The PDK used here is IHP SG13G2 with a modified .lib file: the timing, capacitance and power values were changed, while the .lef, .gds and wire RC files are unchanged. All results below are for the modified .lib, and differ from what the original PDK gives.

File: src/rtl/instr_fetch_reg_if.sv
// Instruction-memory fetch port: request/acknowledge handshake with wait states.
`timescale 1ns/1ps
interface instr_fetch_reg_if;
    localparam int unsigned ADDR_W = 32;
    localparam int unsigned DATA_W = 32;

    logic              req;
    logic [ADDR_W-1:0] addr;
    logic              ack;
    logic [DATA_W-1:0] data;

    modport master (output req, output addr, input ack, input data);
    modport slave  (input req, input addr, output ack, output data);
endinterface

File: src/rtl/instr_fetch_reg.sv
// Fetch stage and instruction register: owns the PC, fetches over the imem
// handshake, holds the fetched word and splits it into decode fields.
`timescale 1ns/1ps
module instr_fetch_reg #(
    parameter logic [31:0] PC_RESET = 32'h0000_0000
) (
    input  logic                     CLK,
    input  logic                     Reset,
    input  logic                     Stall,
    input  logic                     Redirect,
    input  logic [31:0]              RedirectAddr,
    instr_fetch_reg_if.master        imem,
    output logic                     instValid,
    output logic [5:0]               op,
    output logic [4:0]               rs,
    output logic [4:0]               rt,
    output logic [4:0]               rd,
    output logic [4:0]               sa,
    output logic [5:0]               funct,
    output logic [15:0]              immediate,
    output logic                     ExtSel,
    output logic [31:0]              pcOut,
    output logic [31:0]              pcPlus4
);
    localparam int unsigned ADDR_W = 32;
    localparam int unsigned DATA_W = 32;
    localparam int unsigned OP_W   = 6;

    typedef enum logic [1:0] {
        IDLE    = 2'd0,
        FETCH   = 2'd1,
        VALID   = 2'd2,
        DISCARD = 2'd3
    } state_t;

    state_t              state_q, state_d;
    logic [ADDR_W-1:0]   pc_q, pc_d;
    logic [ADDR_W-1:0]   pend_q, pend_d;
    logic [DATA_W-1:0]   ir_q, ir_d;
    logic [ADDR_W-1:0]   pc4_q, pc4_d;
    logic                req_q, req_d;
    logic                valid_q, valid_d;
    logic                ext_q, ext_d;
    logic [ADDR_W-1:0]   redir_addr;
    logic [OP_W-1:0]     op_d;

    // Branch targets are always word aligned.
    assign redir_addr = RedirectAddr & ~ADDR_W'(3);

    // State register.
    always_ff @(posedge CLK or negedge Reset) begin
        if (!Reset) begin
            state_q <= IDLE;
        end else begin
            state_q <= state_d;
        end
    end

    // Next state plus next values of every datapath/output register.
    always_comb begin
        state_d = state_q;
        pc_d    = pc_q;
        pend_d  = pend_q;
        ir_d    = ir_q;
        case (state_q)
            IDLE: begin
                state_d = FETCH;
            end
            FETCH: begin
                if (imem.ack) begin
                    if (Redirect) begin
                        pc_d = redir_addr;
                    end else begin
                        ir_d    = imem.data;
                        state_d = VALID;
                    end
                end else if (Redirect) begin
                    pend_d  = redir_addr;
                    state_d = DISCARD;
                end
            end
            VALID: begin
                if (Redirect) begin
                    pc_d    = redir_addr;
                    state_d = FETCH;
                end else if (!Stall) begin
                    pc_d    = pc_q + ADDR_W'(4);
                    state_d = FETCH;
                end
            end
            DISCARD: begin
                // The old request must complete before the new target is issued.
                if (Redirect) begin
                    pend_d = redir_addr;
                end
                if (imem.ack) begin
                    pc_d    = Redirect ? redir_addr : pend_q;
                    state_d = FETCH;
                end
            end
            default: begin
                state_d = IDLE;
            end
        endcase

        req_d   = (state_d == FETCH) || (state_d == DISCARD);
        valid_d = (state_d == VALID);
        pc4_d   = pc_d + ADDR_W'(4);
        op_d    = ir_d[31:26];
        // Logical immediates are zero extended, everything else sign extended.
        ext_d   = !((op_d == OP_W'(6'h0C)) || (op_d == OP_W'(6'h0D)) ||
                    (op_d == OP_W'(6'h0E)));
    end

    // Datapath and output registers.
    always_ff @(posedge CLK or negedge Reset) begin
        if (!Reset) begin
            pc_q    <= PC_RESET;
            pend_q  <= '0;
            ir_q    <= '0;
            pc4_q   <= PC_RESET + ADDR_W'(4);
            req_q   <= 1'b0;
            valid_q <= 1'b0;
            ext_q   <= 1'b1;
        end else begin
            pc_q    <= pc_d;
            pend_q  <= pend_d;
            ir_q    <= ir_d;
            pc4_q   <= pc4_d;
            req_q   <= req_d;
            valid_q <= valid_d;
            ext_q   <= ext_d;
        end
    end

    assign imem.req  = req_q;
    assign imem.addr = pc_q;
    assign instValid = valid_q;
    assign op        = ir_q[31:26];
    assign rs        = ir_q[25:21];
    assign rt        = ir_q[20:16];
    assign rd        = ir_q[15:11];
    assign sa        = ir_q[10:6];
    assign funct     = ir_q[5:0];
    assign immediate = ir_q[15:0];
    assign ExtSel    = ext_q;
    assign pcOut     = pc_q;
    assign pcPlus4   = pc4_q;
endmodule

File: src/flat_wrapper.sv
// flat-port wrapper written by rule: the top's interface ports become plain ports
module instr_fetch_reg_flat 
#(
    parameter logic [31:0] PC_RESET = 32'h0000_0000
)
  (CLK, Reset, Stall, Redirect, RedirectAddr, instValid, op, rs, rt, rd, sa, funct, immediate, ExtSel, pcOut, pcPlus4, imem_req, imem_addr, imem_ack, imem_data);
  instr_fetch_reg_if imem_i ();
  input  logic CLK;
  input  logic Reset;
  input  logic Stall;
  input  logic Redirect;
  input  logic [31:0] RedirectAddr;
  output logic instValid;
  output logic [5:0] op;
  output logic [4:0] rs;
  output logic [4:0] rt;
  output logic [4:0] rd;
  output logic [4:0] sa;
  output logic [5:0] funct;
  output logic [15:0] immediate;
  output logic ExtSel;
  output logic [31:0] pcOut;
  output logic [31:0] pcPlus4;
  output wire logic [$bits(imem_i.req)-1:0] imem_req;
  output wire logic [$bits(imem_i.addr)-1:0] imem_addr;
  input wire logic [$bits(imem_i.ack)-1:0] imem_ack;
  input wire logic [$bits(imem_i.data)-1:0] imem_data;
  assign imem_req = imem_i.req;
  assign imem_addr = imem_i.addr;
  assign imem_i.ack = imem_ack;
  assign imem_i.data = imem_data;
  instr_fetch_reg #(.PC_RESET(PC_RESET)) u_core (.CLK(CLK), .Reset(Reset), .Stall(Stall), .Redirect(Redirect), .RedirectAddr(RedirectAddr), .imem(imem_i), .instValid(instValid), .op(op), .rs(rs), .rt(rt), .rd(rd), .sa(sa), .funct(funct), .immediate(immediate), .ExtSel(ExtSel), .pcOut(pcOut), .pcPlus4(pcPlus4));
endmodule
File: config.mk
export PLATFORM = ihp-sg13g2
export DESIGN_NAME = instr_fetch_reg_flat
export DESIGN_NICKNAME = d
export VERILOG_FILES = /design/src/rtl/instr_fetch_reg_if.sv /design/src/rtl/instr_fetch_reg.sv /design/src/flat_wrapper.sv
export SDC_FILE = /design/constraint.sdc
export NUM_CORES = 1
export LEC_CHECK = 0
export ABC_CLOCK_PERIOD_IN_PS = 2700
export BUFFER_PORTS_ARGS = -buffer_cell sg13g2_buf_2
export CORE_UTILIZATION = 40
export CTS_CLUSTER_SIZE = 6
export DETAILED_ROUTE_END_ITERATION = 8
export LIB_FILES = /design/modified/sg13g2_stdcell_typ_1p20V_25C.lib
export PLACE_DENSITY = 0.62
export SLEW_MARGIN = 25
export SYNTH_ARGS = -nofsm -noshare
export SYNTH_HDL_FRONTEND = slang
export SYNTH_SLANG_ARGS = --single-unit
export TNS_END_PERCENT = 5
File: constraint.sdc
create_clock -name CLK -period 2.7 [get_ports CLK]
set_input_delay 0.27 -clock CLK [delete_from_list [all_inputs] [get_ports CLK]]
set_output_delay 0.27 -clock CLK [all_outputs]
set_load 0.03 [all_outputs]
File: ihp-sg13g2_excerpts/config.mk
# Some lines of ihp-sg13g2/config.mk
# A value set with ?= is a default, which the design's own settings replace.
export DONT_USE_CELLS += \
sg13g2_lgcp_1 \
sg13g2_sighold \
sg13g2_slgcp_1 \
sg13g2_dfrbp_2
export CORE_MARGIN ?= 17.5
export PLACE_DENSITY ?= 0.65
export MIN_ROUTING_LAYER    ?= Metal2
export MAX_ROUTING_LAYER    ?= Metal5
File: ihp-sg13g2_excerpts/tech.lef
# Some lines of ihp-sg13g2/lef/sg13g2_tech.lef
LAYER Metal2
  TYPE ROUTING ;
  DIRECTION VERTICAL ;
  PITCH 0.48 ;
  WIDTH 0.20 ;
END Metal2
LAYER Metal3
  TYPE ROUTING ;
  DIRECTION HORIZONTAL ;
  PITCH 0.42 ;
  WIDTH 0.20 ;
END Metal3
LAYER Metal4
  TYPE ROUTING ;
  DIRECTION VERTICAL ;
  PITCH 0.48 ;
  WIDTH 0.20 ;
END Metal4
LAYER Metal5
  TYPE ROUTING ;
  DIRECTION HORIZONTAL ;
  PITCH 0.42 ;
  WIDTH 0.20 ;
END Metal5
# Some lines of ihp-sg13g2/lef/sg13g2_stdcell.lef
SITE CoreSite
  CLASS CORE ;
  SIZE 0.48 BY 3.78 ;
END CoreSite
File: ihp-sg13g2_excerpts/setRC.tcl
# Some lines of ihp-sg13g2/setRC.tcl
# Resistance in kohm and capacitance in pF, per um of wire. Final timing uses extracted values instead.
set_layer_rc -layer Metal2 -resistance 2.53519E-03 -capacitance 1.69121E-04
set_layer_rc -layer Metal3 -resistance 1.54329E-03 -capacitance 1.82832E-04
set_layer_rc -layer Metal4 -resistance 6.31424E-04 -capacitance 1.66454E-04
set_layer_rc -layer Metal5 -resistance 6.84051E-04 -capacitance 8.57431E-05
set_wire_rc -signal -resistance 2.07259E-03 -capacitance 1.73072E-04
set_wire_rc -clock -resistance 2.48603E-03 -capacitance 1.44812E-04
File: ihp-sg13g2_excerpts/modified/cells.lib
/* Modified .lib (not the original IHP SG13G2 values) */
/* An excerpt, not the whole library; the values are the modified ones that the flow read. It holds,
   for a selection of cell families, the type with the most instances after synthesis (run 1). Some
   cells of the worst setup path after layout (run 1) are included. Some of that path's arcs have
   their delay table, with only the index points near the path's slews and loads. Where several
   tables fit an arc's edges, the slowest sets its delay; tables that set no delay on this path are
   left out. The other tables are samples, cut to their first index points. Everything else is left
   out. */
/* /design/modified/sg13g2_stdcell_typ_1p20V_25C.lib (modified) */
library (sg13g2_stdcell_typ_1p20V_25C) {
  delay_model : table_lookup;
  capacitive_load_unit (1,pf);
  leakage_power_unit : "1pW";
  time_unit : "1ns";
  voltage_unit : "1V";
  nom_voltage : 1.2;
  power_lut_template (POWER_7x7ds1) {
    variable_1 : input_transition_time;
    variable_2 : total_output_net_capacitance;
  }
  lu_table_template (TIMING_DELAY_7x7ds1) {
    variable_1 : input_net_transition;
    variable_2 : total_output_net_capacitance;
  }
  power_lut_template (passive_POWER_7x1ds1) {
    variable_1 : input_transition_time;
  }
  cell (sg13g2_a221oi_1) {
    area : 14.5152;
    cell_leakage_power : 123.128;
    pin (Y) {
      direction : "output";
      function : "!((A1*A2)+(B1*B2)+C1)";
      timing () {
        related_pin : "C1";
        timing_sense : negative_unate;
        timing_type : combinational;
        when : "(!A1 * !A2 * B1 * !B2)";
        cell_fall (TIMING_DELAY_7x7ds1) {
          index_1 ("0.0966, 0.174");
          index_2 ("0.001, 0.0234");
          values ( \
            "0.0472314, 0.115847", \
            "0.0599655, 0.148846" \
          );
        }
      }
    }
    pin (A1) {
      direction : "input";
      capacitance : 0.00305555;
    }
    pin (A2) {
      direction : "input";
      capacitance : 0.00309254;
    }
    pin (B1) {
      direction : "input";
      capacitance : 0.00301227;
    }
    pin (B2) {
      direction : "input";
      capacitance : 0.00311121;
    }
    pin (C1) {
      direction : "input";
      capacitance : 0.00294158;
    }
  }
  cell (sg13g2_and2_1) {
    area : 9.072;
    cell_leakage_power : 121.097;
    pin (X) {
      direction : "output";
      function : "(A*B)";
      timing () {
        related_pin : "A";
        timing_sense : positive_unate;
        timing_type : combinational;
        cell_rise (TIMING_DELAY_7x7ds1) {
          index_1 ("0.0186, 0.0966");
          index_2 ("0.001, 0.0234");
          values ( \
            "0.0417674, 0.0851017", \
            "0.0620469, 0.105994" \
          );
        }
      }
    }
    pin (A) {
      direction : "input";
      capacitance : 0.00272054;
    }
    pin (B) {
      direction : "input";
      capacitance : 0.00271365;
    }
  }
  cell (sg13g2_buf_1) {
    area : 7.2576;
    cell_leakage_power : 55.1585;
    pin (X) {
      direction : "output";
      function : "A";
      timing () {
        related_pin : "A";
        timing_sense : positive_unate;
        timing_type : combinational;
        cell_fall (TIMING_DELAY_7x7ds1) {
          index_1 ("0.0966, 0.174, 0.3294");
          index_2 ("0.001, 0.0234");
          values ( \
            "0.0589821, 0.0980738", \
            "0.0727405, 0.11279", \
            "0.0915803, 0.134266" \
          );
        }
      }
      internal_power () {
        related_pin : "A";
        rise_power (POWER_7x7ds1) {
          index_1 ("0.0186, 0.0966");
          index_2 ("0.001, 0.0234");
          values ( \
            "0.00354294, 0.00379714", \
            "0.00337469, 0.00358305" \
          );
        }
      }
    }
    pin (A) {
      direction : "input";
      capacitance : 0.00187861;
    }
  }
  cell (sg13g2_dfrbpq_1) {
    area : 48.9888;
    cell_leakage_power : 270.573;
    pin (Q) {
      direction : "output";
      function : "IQ";
      timing () {
        related_pin : "CLK";
        timing_sense : non_unate;
        timing_type : rising_edge;
        cell_rise (TIMING_DELAY_7x7ds1) {
          index_1 ("0.0186, 0.0966");
          index_2 ("0.039, 0.0648");
          values ( \
            "0.307252, 0.390621", \
            "0.351635, 0.434589" \
          );
        }
      }
    }
    pin (CLK) {
      direction : "input";
      capacitance : 0.00246502;
      internal_power () {
        rise_power (passive_POWER_7x1ds1) {
          index_1 ("0.0186, 0.0966, 0.174");
          values ( \
            "0.0118201, 0.0114067, 0.011435" \
          );
        }
      }
    }
    pin (D) {
      direction : "input";
      capacitance : 0.00126346;
    }
    pin (RESET_B) {
      direction : "input";
      capacitance : 0.00452713;
    }
    ff (IQ,IQN) {
      clear : "RESET_B'";
      clocked_on : "CLK";
      next_state : "D";
    }
  }
  cell (sg13g2_inv_1) {
    area : 5.4432;
    cell_leakage_power : 48.5125;
    pin (Y) {
      direction : "output";
      function : "!(A)";
      timing () {
        related_pin : "A";
        timing_sense : negative_unate;
        timing_type : combinational;
        cell_rise (TIMING_DELAY_7x7ds1) {
          index_1 ("0.0186, 0.0966, 0.174");
          index_2 ("0.001, 0.0234");
          values ( \
            "0.01748, 0.0721624", \
            "0.0338584, 0.108272", \
            "0.0420404, 0.136876" \
          );
        }
      }
    }
    pin (A) {
      direction : "input";
      capacitance : 0.00275275;
    }
  }
  cell (sg13g2_mux2_1) {
    area : 18.144;
    cell_leakage_power : 160.12;
    pin (X) {
      direction : "output";
      function : "(!S*A0)+(S*A1)";
      timing () {
        related_pin : "A0";
        timing_sense : positive_unate;
        timing_type : combinational;
        cell_rise (TIMING_DELAY_7x7ds1) {
          index_1 ("0.0186, 0.0966, 0.174");
          index_2 ("0.001, 0.0234, 0.039");
          values ( \
            "0.0645429, 0.122237, 0.158501", \
            "0.0935559, 0.151521, 0.187865", \
            "0.113299, 0.171994, 0.208454" \
          );
        }
      }
      internal_power () {
        related_pin : "S";
        rise_power (POWER_7x7ds1) {
          index_1 ("0.0186, 0.0966, 0.174");
          index_2 ("0.001, 0.0234, 0.039");
          values ( \
            "0.00907677, 0.00945737, 0.00948487", \
            "0.00898543, 0.00934673, 0.00940513", \
            "0.00895423, 0.00924473, 0.00930633" \
          );
        }
      }
    }
    pin (A0) {
      direction : "input";
      capacitance : 0.00319763;
    }
    pin (A1) {
      direction : "input";
      capacitance : 0.0033173;
    }
    pin (S) {
      direction : "input";
      capacitance : 0.00580786;
    }
  }
  cell (sg13g2_nand4_1) {
    area : 10.8864;
    cell_leakage_power : 84.2461;
    pin (Y) {
      direction : "output";
      function : "!(A*B*C*D)";
      timing () {
        related_pin : "B";
        timing_sense : negative_unate;
        timing_type : combinational;
        cell_fall (TIMING_DELAY_7x7ds1) {
          index_1 ("0.0966, 0.174, 0.3294");
          index_2 ("0.001, 0.0234");
          values ( \
            "0.107786, 0.31216", \
            "0.128245, 0.34587", \
            "0.157806, 0.407179" \
          );
        }
      }
    }
    pin (A) {
      direction : "input";
      capacitance : 0.00289974;
    }
    pin (B) {
      direction : "input";
      capacitance : 0.00304044;
    }
    pin (C) {
      direction : "input";
      capacitance : 0.00305936;
    }
    pin (D) {
      direction : "input";
      capacitance : 0.00302933;
    }
  }
  cell (sg13g2_nor2_1) {
    area : 7.2576;
    pin (Y) {
      direction : "output";
      function : "!(A+B)";
      timing () {
        related_pin : "A";
        timing_sense : negative_unate;
        timing_type : combinational;
        cell_rise (TIMING_DELAY_7x7ds1) {
          index_1 ("0.3294, 0.6408, 1.263");
          index_2 ("0.001, 0.0234");
          values ( \
            "0.0734797, 0.217592", \
            "0.0882749, 0.276692", \
            "0.108017, 0.360872" \
          );
        }
      }
    }
    pin (A) {
      direction : "input";
      capacitance : 0.00249336;
    }
    pin (B) {
      direction : "input";
      capacitance : 0.00239363;
    }
  }
  cell (sg13g2_nor4_1) {
    area : 10.8864;
    cell_leakage_power : 51.8761;
    pin (Y) {
      direction : "output";
      function : "!(A+B+C+D)";
    }
    pin (A) {
      direction : "input";
      capacitance : 0.00244913;
    }
    pin (B) {
      direction : "input";
      capacitance : 0.00246246;
    }
    pin (C) {
      direction : "input";
      capacitance : 0.00243731;
    }
    pin (D) {
      direction : "input";
      capacitance : 0.00232272;
    }
  }
  cell (sg13g2_o21ai_1) {
    area : 9.072;
    cell_leakage_power : 81.0496;
    pin (Y) {
      direction : "output";
      function : "!((A1+A2)*B1)";
      timing () {
        related_pin : "A1";
        timing_sense : negative_unate;
        timing_type : combinational;
        cell_rise (TIMING_DELAY_7x7ds1) {
          index_1 ("0.0186, 0.0966, 0.174");
          index_2 ("0.001, 0.0234");
          values ( \
            "0.0487943, 0.163248", \
            "0.0696043, 0.186903", \
            "0.0831353, 0.207148" \
          );
        }
      }
    }
    pin (A1) {
      direction : "input";
      capacitance : 0.00296696;
    }
    pin (A2) {
      direction : "input";
      capacitance : 0.00293973;
    }
    pin (B1) {
      direction : "input";
      capacitance : 0.00282447;
    }
  }
  cell (sg13g2_or4_1) {
    area : 14.5152;
    cell_leakage_power : 115.421;
    pin (X) {
      direction : "output";
      function : "(A+B+C+D)";
      timing () {
        related_pin : "D";
        timing_sense : positive_unate;
        timing_type : combinational;
        cell_fall (TIMING_DELAY_7x7ds1) {
          index_1 ("0.0186, 0.0966, 0.174");
          index_2 ("0.0234, 0.039");
          values ( \
            "0.191049, 0.226241", \
            "0.213068, 0.247941", \
            "0.233539, 0.268669" \
          );
        }
      }
    }
    pin (A) {
      direction : "input";
      capacitance : 0.00207028;
    }
    pin (B) {
      direction : "input";
      capacitance : 0.00199772;
    }
    pin (C) {
      direction : "input";
      capacitance : 0.00197151;
    }
    pin (D) {
      direction : "input";
      capacitance : 0.00190583;
    }
  }
  cell (sg13g2_xnor2_1) {
    area : 14.5152;
    cell_leakage_power : 146.075;
    pin (Y) {
      direction : "output";
      function : "!(A^B)";
    }
    pin (A) {
      direction : "input";
      capacitance : 0.00483474;
    }
    pin (B) {
      direction : "input";
      capacitance : 0.00437595;
    }
  }
  cell (sg13g2_xor2_1) {
    area : 14.5152;
    pin (X) {
      direction : "output";
      function : "(A^B)";
      timing () {
        related_pin : "B";
        timing_sense : positive_unate;
        timing_type : combinational;
        when : "!A";
        cell_rise (TIMING_DELAY_7x7ds1) {
          index_1 ("0.0966, 0.174");
          index_2 ("0.001, 0.0234");
          values ( \
            "0.110423, 0.246309", \
            "0.132567, 0.268532" \
          );
        }
      }
    }
    pin (A) {
      direction : "input";
      capacitance : 0.00494093;
    }
    pin (B) {
      direction : "input";
      capacitance : 0.00441662;
    }
  }
}
(results with the modified .lib)
### The excerpt's cells in the synthesized netlist (run 1)

Instances and area
* dfrbpq_1: number 130, area of all instances 6368.5 µm²
* buf_1: number 83, area of all instances 602.4 µm²
* mux2_1: number 67, area of all instances 1215.6 µm²
* nand4_1: number 40, area of all instances 435.5 µm²
* o21ai_1: number 36, area of all instances 326.6 µm²
* inv_1: number 32, area of all instances 174.2 µm²
* and2_1: number 23, area of all instances 208.7 µm²
* a221oi_1: number 21, area of all instances 304.8 µm²
* xnor2_1: number 21, area of all instances 304.8 µm²
* nor4_1: number 21, area of all instances 228.6 µm²
* nor2_1: number 21, area of all instances 152.4 µm²
* xor2_1: number 11, area of all instances 159.7 µm²
* or4_1: number 6, area of all instances 87.1 µm²
* other types (21): number 206, area of all instances 2249.3 µm²
* all cells: number 718, area of all instances 12818.1 µm²

### Worst setup path after layout (run 1), arc by arc

Loads are pin plus wire capacitance. Wire resistance can move a delay away from a plain table lookup.

* kind: flip-flop to flip-flop
* launch clock arrival: 0.2241 ns

Arc by arc
* dfrbpq_1: arc CLK to Q, transitions rise to rise, input wire delay 0.0000 ns, input slew 0.0144 ns, load 0.0474 pF, cell delay 0.3317 ns
* nand4_1: arc B to Y, transitions rise to fall, input wire delay 0.0005 ns, input slew 0.2283 ns, load 0.0218 pF, cell delay 0.3506 ns
* buf_1: arc A to X, transitions fall to fall, input wire delay 0.0003 ns, input slew 0.3129 ns, load 0.0101 pF, cell delay 0.1068 ns
* or4_1: arc D to X, transitions fall to fall, input wire delay 0.0000 ns, input slew 0.0330 ns, load 0.0240 pF, cell delay 0.1963 ns
* nor4_1: arc C to Y, transitions fall to rise, input wire delay 0.0006 ns, input slew 0.0890 ns, load 0.0040 pF, cell delay 0.1214 ns
* a221oi_1: arc C1 to Y, transitions rise to fall, input wire delay 0.0000 ns, input slew 0.1028 ns, load 0.0082 pF, cell delay 0.0708 ns
* a221oi_1: arc B2 to Y, transitions fall to rise, input wire delay 0.0001 ns, input slew 0.0971 ns, load 0.0106 pF, cell delay 0.2089 ns
* nand4_1: arc C to Y, transitions rise to fall, input wire delay 0.0001 ns, input slew 0.1829 ns, load 0.0247 pF, cell delay 0.3619 ns
* nor2_1: arc A to Y, transitions fall to rise, input wire delay 0.0007 ns, input slew 0.3302 ns, load 0.0139 pF, cell delay 0.1564 ns
* xor2_1: arc B to X, transitions rise to rise, input wire delay 0.0001 ns, input slew 0.1280 ns, load 0.0017 pF, cell delay 0.1237 ns

* arrival time: 2.2552 ns
* required time: 2.7736 ns
* setup slack: 0.5183 ns

(results with the modified .lib)
==> out/metrics.cfg, run 1 <==
[status]
status = complete, but fails checks
violations = max-fanout violations

[route]
avgViaCountPerCell = 6.43
wl_um = 30600
vias = 5969
ant_nets = 0
wl_per_cell_um = 33.0
initialDrtViolationCount = 370
drc = 0
dr.pass1.iters = 4

[synth]
ys_seq_area_share_pct = 49.7
ys_types = 34
syn_inst = 718
synth_nets = 787
avgSynthCellArea_um2 = 17.9
ys_warn_count = 1
synthesis.area_um2 = 12800
ys_ff_latch = 130

[worst_setup_path]
critPathMaxFanout = 8
worstSetupStartpointType = flip-flop
critPathMaxStageDelay_ps = 360
path_buf_inv = 1
crit_family = simple AND/OR/NAND/NOR gates
crit_arrival_ps = 2260
crit_chain = nand4_1 > buf_1 > or4_1 > nor4_1 > a221oi_1 > a221oi_1 > nand4_1 > nor2_1 > xor2_1
cp.required_ps = 2770
slowest_stage = nand4_1
worstSetupPathType = reg -> reg
regToRegSetupSlack_ps = 520
worst_setup_path_end_kind = flip-flop

[die]
core_um2 = 31000
ios = 216
die_y_um = 214
die_area_um2 = 45800
rows = 46
die_x_um = 214
initial_utilization_pct = 41.3
taps = 0

[global_routing]
track_usage_pct = 8.83
grt_pass1_vias = 6322
overflow = 0
antenna_found_initial = 0
grt_first_pass_wirelength_um = 45600
grt_start_max_net_pins = 17

[finish]
n_antenna_cell = 0
areaGrowthSynthToFinish_pct = 21.8
drive_gt1_share_pct = 29.6
layout_commonest_cell = buf_2
nFillCells = 1786
nets = 997
stdcell_area_um2 = 15600
mostFrequentLayoutCells = 215 x buf_2, 130 x dfrbpq_1, 69 x buf_1, 67 x mux2_1, 40 x nand4_1

[cts]
cts_buffer_depth = 3
ctsResizeCount = 0
clock_latency_ps = 230
cts_setup_buffers = 0
clkSinkCount = 130
cts_buffers = 49
htreeDepth = 5
ctsHoldBuffers = 0
cts_tree = done
cts.clk_slew.worst_paths_ps = 20
cts-root-buf = buf_8

[power]
peakVddDrop_v = 0.00599
leakage_nw = 804
pwr-share-seq_pct = 52.5
p_sw_mw = 1.97
power_density_nw_per_um2 = 449
swShare_pct = 28.1
p_int_mw = 5.03
clkPwrFrac_pct = 24.5
pwr-share-comb_pct = 22.9

[job]
cap_violations = 0

[sta]
rsz0062_at_grt = false
worstMarginPinSlew_ps = 341
setup_ws_ps = 518
fin_crit_sh_pct = 80.8
max_freq_mhz = 458
period_needed_ps = 2180
drv_fanout = 1
slew_violations = 0
hold_ws_ps = 207
finClkSkew_ps = 4.83
setup_viol = 0
tns_ps = 0
hold_violations = 0
relSlewSlack_pct = 86.4

[place]
dpl_cell_area_um2 = 14100
io_buffers = 213
dp_slack_ps = 547
dp_hpwl_um = 23700
finalWeightedCongestion = 0.504

[min_path]
worstHoldPathType = in -> reg

## worst reg2reg max path, delay by kind of cell (launching register included)
family                    cells  stage delay [ps]
AOI/OAI and AO/OA             2              280
buffers and inverters         1              110
DFF                           1              330
xor gates and xnor gates      1              120
and+or+nand+nor               5             1190
## final timing paths
path / start / depth (start not counted) / to
worst max-delay path: u_core.imem.addr[6]$_DFF_PN0_ / 9 / u_core.pcPlus4[27]$_DFF_PN0_
worst min-delay path: imem_data[0] / 2 / u_core.ir_q[0]$_DFFE_PN0P_
worst max register to register: u_core.imem.addr[6]$_DFF_PN0_ / 9 / u_core.pcPlus4[27]$_DFF_PN0_
worst min register to register: u_core.pend_q[1]$_DFFE_PN0P_ / 1 / u_core.pend_q[1]$_DFFE_PN0P_
max in group asynchronous: Reset / 4 / u_core.instValid$_DFF_PN0_
min in group asynchronous: Reset / 1 / u_core.pend_q[28]$_DFFE_PN0P_
## layer usage
layer / global-route usage [%] / wire length [µm] / part of all wire [%]
Metal2: 20.6 / 15200 / 50
Metal3: 15.1 / 14700 / 48
Metal4: 0.0772 / 743 / 2.4
Metal5: 0 / 0 / 0
## cell type report
cell class,count,area [µm²],share of cell area [%]
clock buffer,49,1500,9.64
inverter,32,174,1.12
sequential,130,6370,40.8
multi-input combinational,431,5100,32.7
clock inverter,2,10.9,0.0697
timing repair buffer,284,2450,15.7
## cell families (layout without fill, tap and decap cells)
logic type                after synthesis  in the layout  synth area share [%]
and+or+nand+nor                       238            238                  18.8
AOI/OAI and AO/OA                      94             94                  7.85
buffers and inverters                 157            367                  10.5
xor gates and xnor gates               32             32                  3.62
DFF                                   130            130                  49.7
muxes                                  67             67                  9.48
## registers in the layout, summed over array words and instances, names as in the netlist
name and flops:
u_core.imem.addr 32, u_core.imem.req 1, u_core.instValid 1, u_core.ir_q 32, u_core.state_q 1, u_core.ExtSel 1
u_core.pcPlus4 30, u_core.pend_q 32
## power by group through the flow
| stage | sequential, mW | combinational (mW) | clock (mW) |
|---|---|---|---|
| 2_1_floorplan | 3.95 | 0.862 | 0 |
| 3_3_place_gp | 3.69 | 1.60 | 0 |
| 3_5_place_dp | 3.69 | 1.60 | 0 |
| 4_1_cts | 3.68 | 1.61 | 1.74 |
| 5_1_grt | 3.73 | 1.72 | 1.84 |
| 6_report | 3.68 | 1.60 | 1.72 |
## per-stage QoR
stage                     util [%]  total power [mW]  cells
after global routing          50.3              7.29    928
after global placement        45.4              5.29    877
final                         50.3              7.00    928
after CTS                     50.3              7.04    928
after floorplan                  -              4.81    718
after detailed placement      45.4              5.30    877
## Yosys cell counts
| cell type | count | area share, % |
|---|---|---|
| a21o_1 | 3 | 0.30 |
| a21oi_1 | 18 | 1.3 |
| a221oi_1 | 21 | 2.4 |
| a22oi_1 | 16 | 1.4 |
| and2_1 | 23 | 1.6 |
| and3_1 | 15 | 1.5 |
| and4_1 | 8 | 0.91 |
| buf_1 | 83 | 4.7 |
| buf_16 | 2 | 0.71 |
| buf_2 | 28 | 2.0 |
| buf_4 | 6 | 0.68 |
| buf_8 | 6 | 1.1 |
| dfrbpq_1 | 130 | 50 |
| inv_1 | 32 | 1.4 |
| mux2_1 | 67 | 9.5 |
| nand2_1 | 25 | 1.4 |
| nand2b_1 | 8 | 0.57 |
| nand3_1 | 31 | 2.2 |
| nand3b_1 | 3 | 0.30 |
| nand4_1 | 40 | 3.4 |
| nor2_1 | 21 | 1.2 |
| nor2b_1 | 10 | 0.71 |
| nor2b_2 | 1 | 0.099 |
| nor3_1 | 12 | 0.85 |
| nor3_2 | 3 | 0.38 |
| nor4_1 | 21 | 1.8 |
| nor4_2 | 4 | 0.68 |
| o21ai_1 | 36 | 2.5 |
| or2_1 | 3 | 0.21 |
| or2_2 | 3 | 0.25 |
| or3_1 | 1 | 0.099 |
| or4_1 | 6 | 0.68 |
| xnor2_1 | 21 | 2.4 |
| xor2_1 | 11 | 1.2 |
Power figures use the tool's default switching activity.
==> run 2, diff against run 1 <==
- ABC_CLOCK_PERIOD_IN_PS: 2700 -> 1800
- PLACE_DENSITY: 0.62 -> 0.64
- clock period: 2.7 -> 1.8 ns (I/O delays scaled with it)
(results with the modified .lib)
==> run 2 against run 1 <==
  * The run still ends with max-fanout violations unresolved
  * Sequential share of layout area fell by 1.6 points
  * Final area grew 4.1%
  * Hold slack got worse by 84 ps
  * Non-clock buffer count increased by 81
  * Core utilization up 2.0 points
  * Via count rose by 6.0%
==> out/metrics.cfg, run 2 (synthesized netlist as in run 1, its figures left out) <==
[sta]
finClkSkew_ps = 5.30
period_needed_ps = 1720
rsz0062_at_grt = true
hold_ws_ps = 122
worstMarginPinSlew_ps = 346
relSlewSlack_pct = 86.2
fin_crit_sh_pct = 95.3
max_freq_mhz = 583
slew_violations = 0
hold_violations = 0
setup_ws_ps = 83.8
drv_fanout = 1
setup_viol = 0
tns_ps = 0

[worst_setup_path]
crit_arrival_ps = 1790
cp-endpoint = u_core.pcPlus4[22]$_DFF_PN0_
critPathMaxFanout = 8
cp.required_ps = 1870
worst_setup_path_end_kind = flip-flop
reg2reg_to = u_core.pcPlus4[22]$_DFF_PN0_
r2r_start = u_core.state_q[1]$_DFF_PN0_
worstSetupStartpointType = flip-flop
reg2reg_depth = 12
crit_start = u_core.state_q[1]$_DFF_PN0_
worstSetupPathType = reg -> reg
regToRegSetupSlack_ps = 80

[power]
p_sw_mw = 2.96
clkPwrFrac_pct = 24.5
peakVddDrop_v = 0.00625
power_density_nw_per_um2 = 650
leakage_nw = 779
pwr-share-comb_pct = 24.2
power_mw = 10.6
pwr-share-seq_pct = 51.3
swShare_pct = 28.0
p_int_mw = 7.60

[route]
ant_nets = 0
dr.pass1.iters = 5
avgViaCountPerCell = 6.27
initialDrtViolationCount = 339
wl_per_cell_um = 30.6
drt-metal2-wl_um = 14700
route.metal4.wl_um = 1050
vias = 6326
wl_um = 30900
drc = 0
dr_wl_metal3_um = 15100

[place]
finalWeightedCongestion = 0.518
placedCellCount = 942
io_buffers = 213
dp_slack_ps = -12.9
dp_hpwl_um = 24400
dpl_cell_area_um2 = 14600

[die]
taps = 0
die_area_um2 = 45800
die_y_um = 214
initial_utilization_pct = 41.3
rows = 46
core_um2 = 31000
die_x_um = 214
ios = 216

[global_routing]
overflow = 0
track_usage_pct = 8.79
grt_pass1_vias = 6441
antenna_found_initial = 0
grt_first_pass_wirelength_um = 45500
grt_start_max_net_pins = 17

[finish]
layout_commonest_cell = buf_2
fin_util_pct = 52.3
n_antenna_cell = 0
nets = 1078
drive_gt1_share_pct = 29.1
stdcell_area_um2 = 16200
nFillCells = 1743
areaGrowthSynthToFinish_pct = 26.7
mostFrequentLayoutCells = 227 x buf_2, 138 x buf_1, 129 x dfrbpq_1, 67 x mux2_1, 40 x nand4_1
fin_cells = 1009

[min_path]
worstHoldPathType = in -> reg
whs_path_depth = 2

[cts]
cts_buffer_depth = 3
ctsHoldBuffers = 0
cts_buffers = 49
cts-root-buf = buf_8
clock_latency_ps = 230
cts_tree = done
cts.clk_slew.worst_paths_ps = 20
clkSinkCount = 130
htreeDepth = 5

[job]
cap_violations = 0

[status]
status = complete, but fails checks
violations = max-fanout violations

-- run 2: changes by cell type in the layout (fill, tap and decap cells not counted), sizes merged --
cell | previous run | this run
buf | 333 | 414
-- run 2: critical path: stages (launching register included) --
cell and delay [ps]:
dfrbpq_1 250, buf_2 100, buf_1 80, nand2_1 100, buf_1 130, a221oi_1 150, nand3b_1 150, nor2b_2 150
nand3_1 90, buf_1 80, buf_1 50, nor4_1 130, xnor2_1 110
-- run 2: repair_timing --
action	in CTS	in global routing
resized for setup	0	10
pin swaps	1	14
endpoints found under the setup margin	1	17
setup buffers	0	16
-- run 2: worst min path at each step --
stage	start	end
after floorplan	u_core.pend_q[0]$_DFFE_PN0P_	u_core.pend_q[0]$_DFFE_PN0P_
after CTS	imem_data[13]	u_core.ir_q[13]$_DFFE_PN0P_
after detailed placement	u_core.pend_q[1]$_DFFE_PN0P_	u_core.pend_q[1]$_DFFE_PN0P_
final	imem_data[13]	u_core.ir_q[13]$_DFFE_PN0P_
after global placement	u_core.pend_q[1]$_DFFE_PN0P_	u_core.pend_q[1]$_DFFE_PN0P_
after global routing	imem_data[13]	u_core.ir_q[13]$_DFFE_PN0P_
-- run 2: power by group through the flow --
stage / clock network, mW / registers, mW / logic, mW
floorplan: 0 / 5.92 / 1.29
global placement: 0 / 5.43 / 2.54
detailed placement: 0 / 5.44 / 2.55
CTS: 2.62 / 5.43 / 2.57
global route: 2.74 / 5.49 / 2.77
finish: 2.58 / 5.42 / 2.56
-- run 2: per-layer routing --
layer / track usage (%) / part of all wire [%]
Metal3: 15.2 / 49
Metal2: 20.2 / 48
Metal5: 0 / 0.052
Metal4: 0.203 / 3.4
-- run 2: cell type report --
class                           instances  area (µm²)  area share [%]
Multi-Input combinational cell        431        5120            31.5
Clock inverter                          2        10.9          0.0670
Timing Repair Buffer                  365        3060            18.8
Inverter                               32         174            1.07
Clock buffer                           49        1500            9.26
Sequential cell                       130        6370            39.2
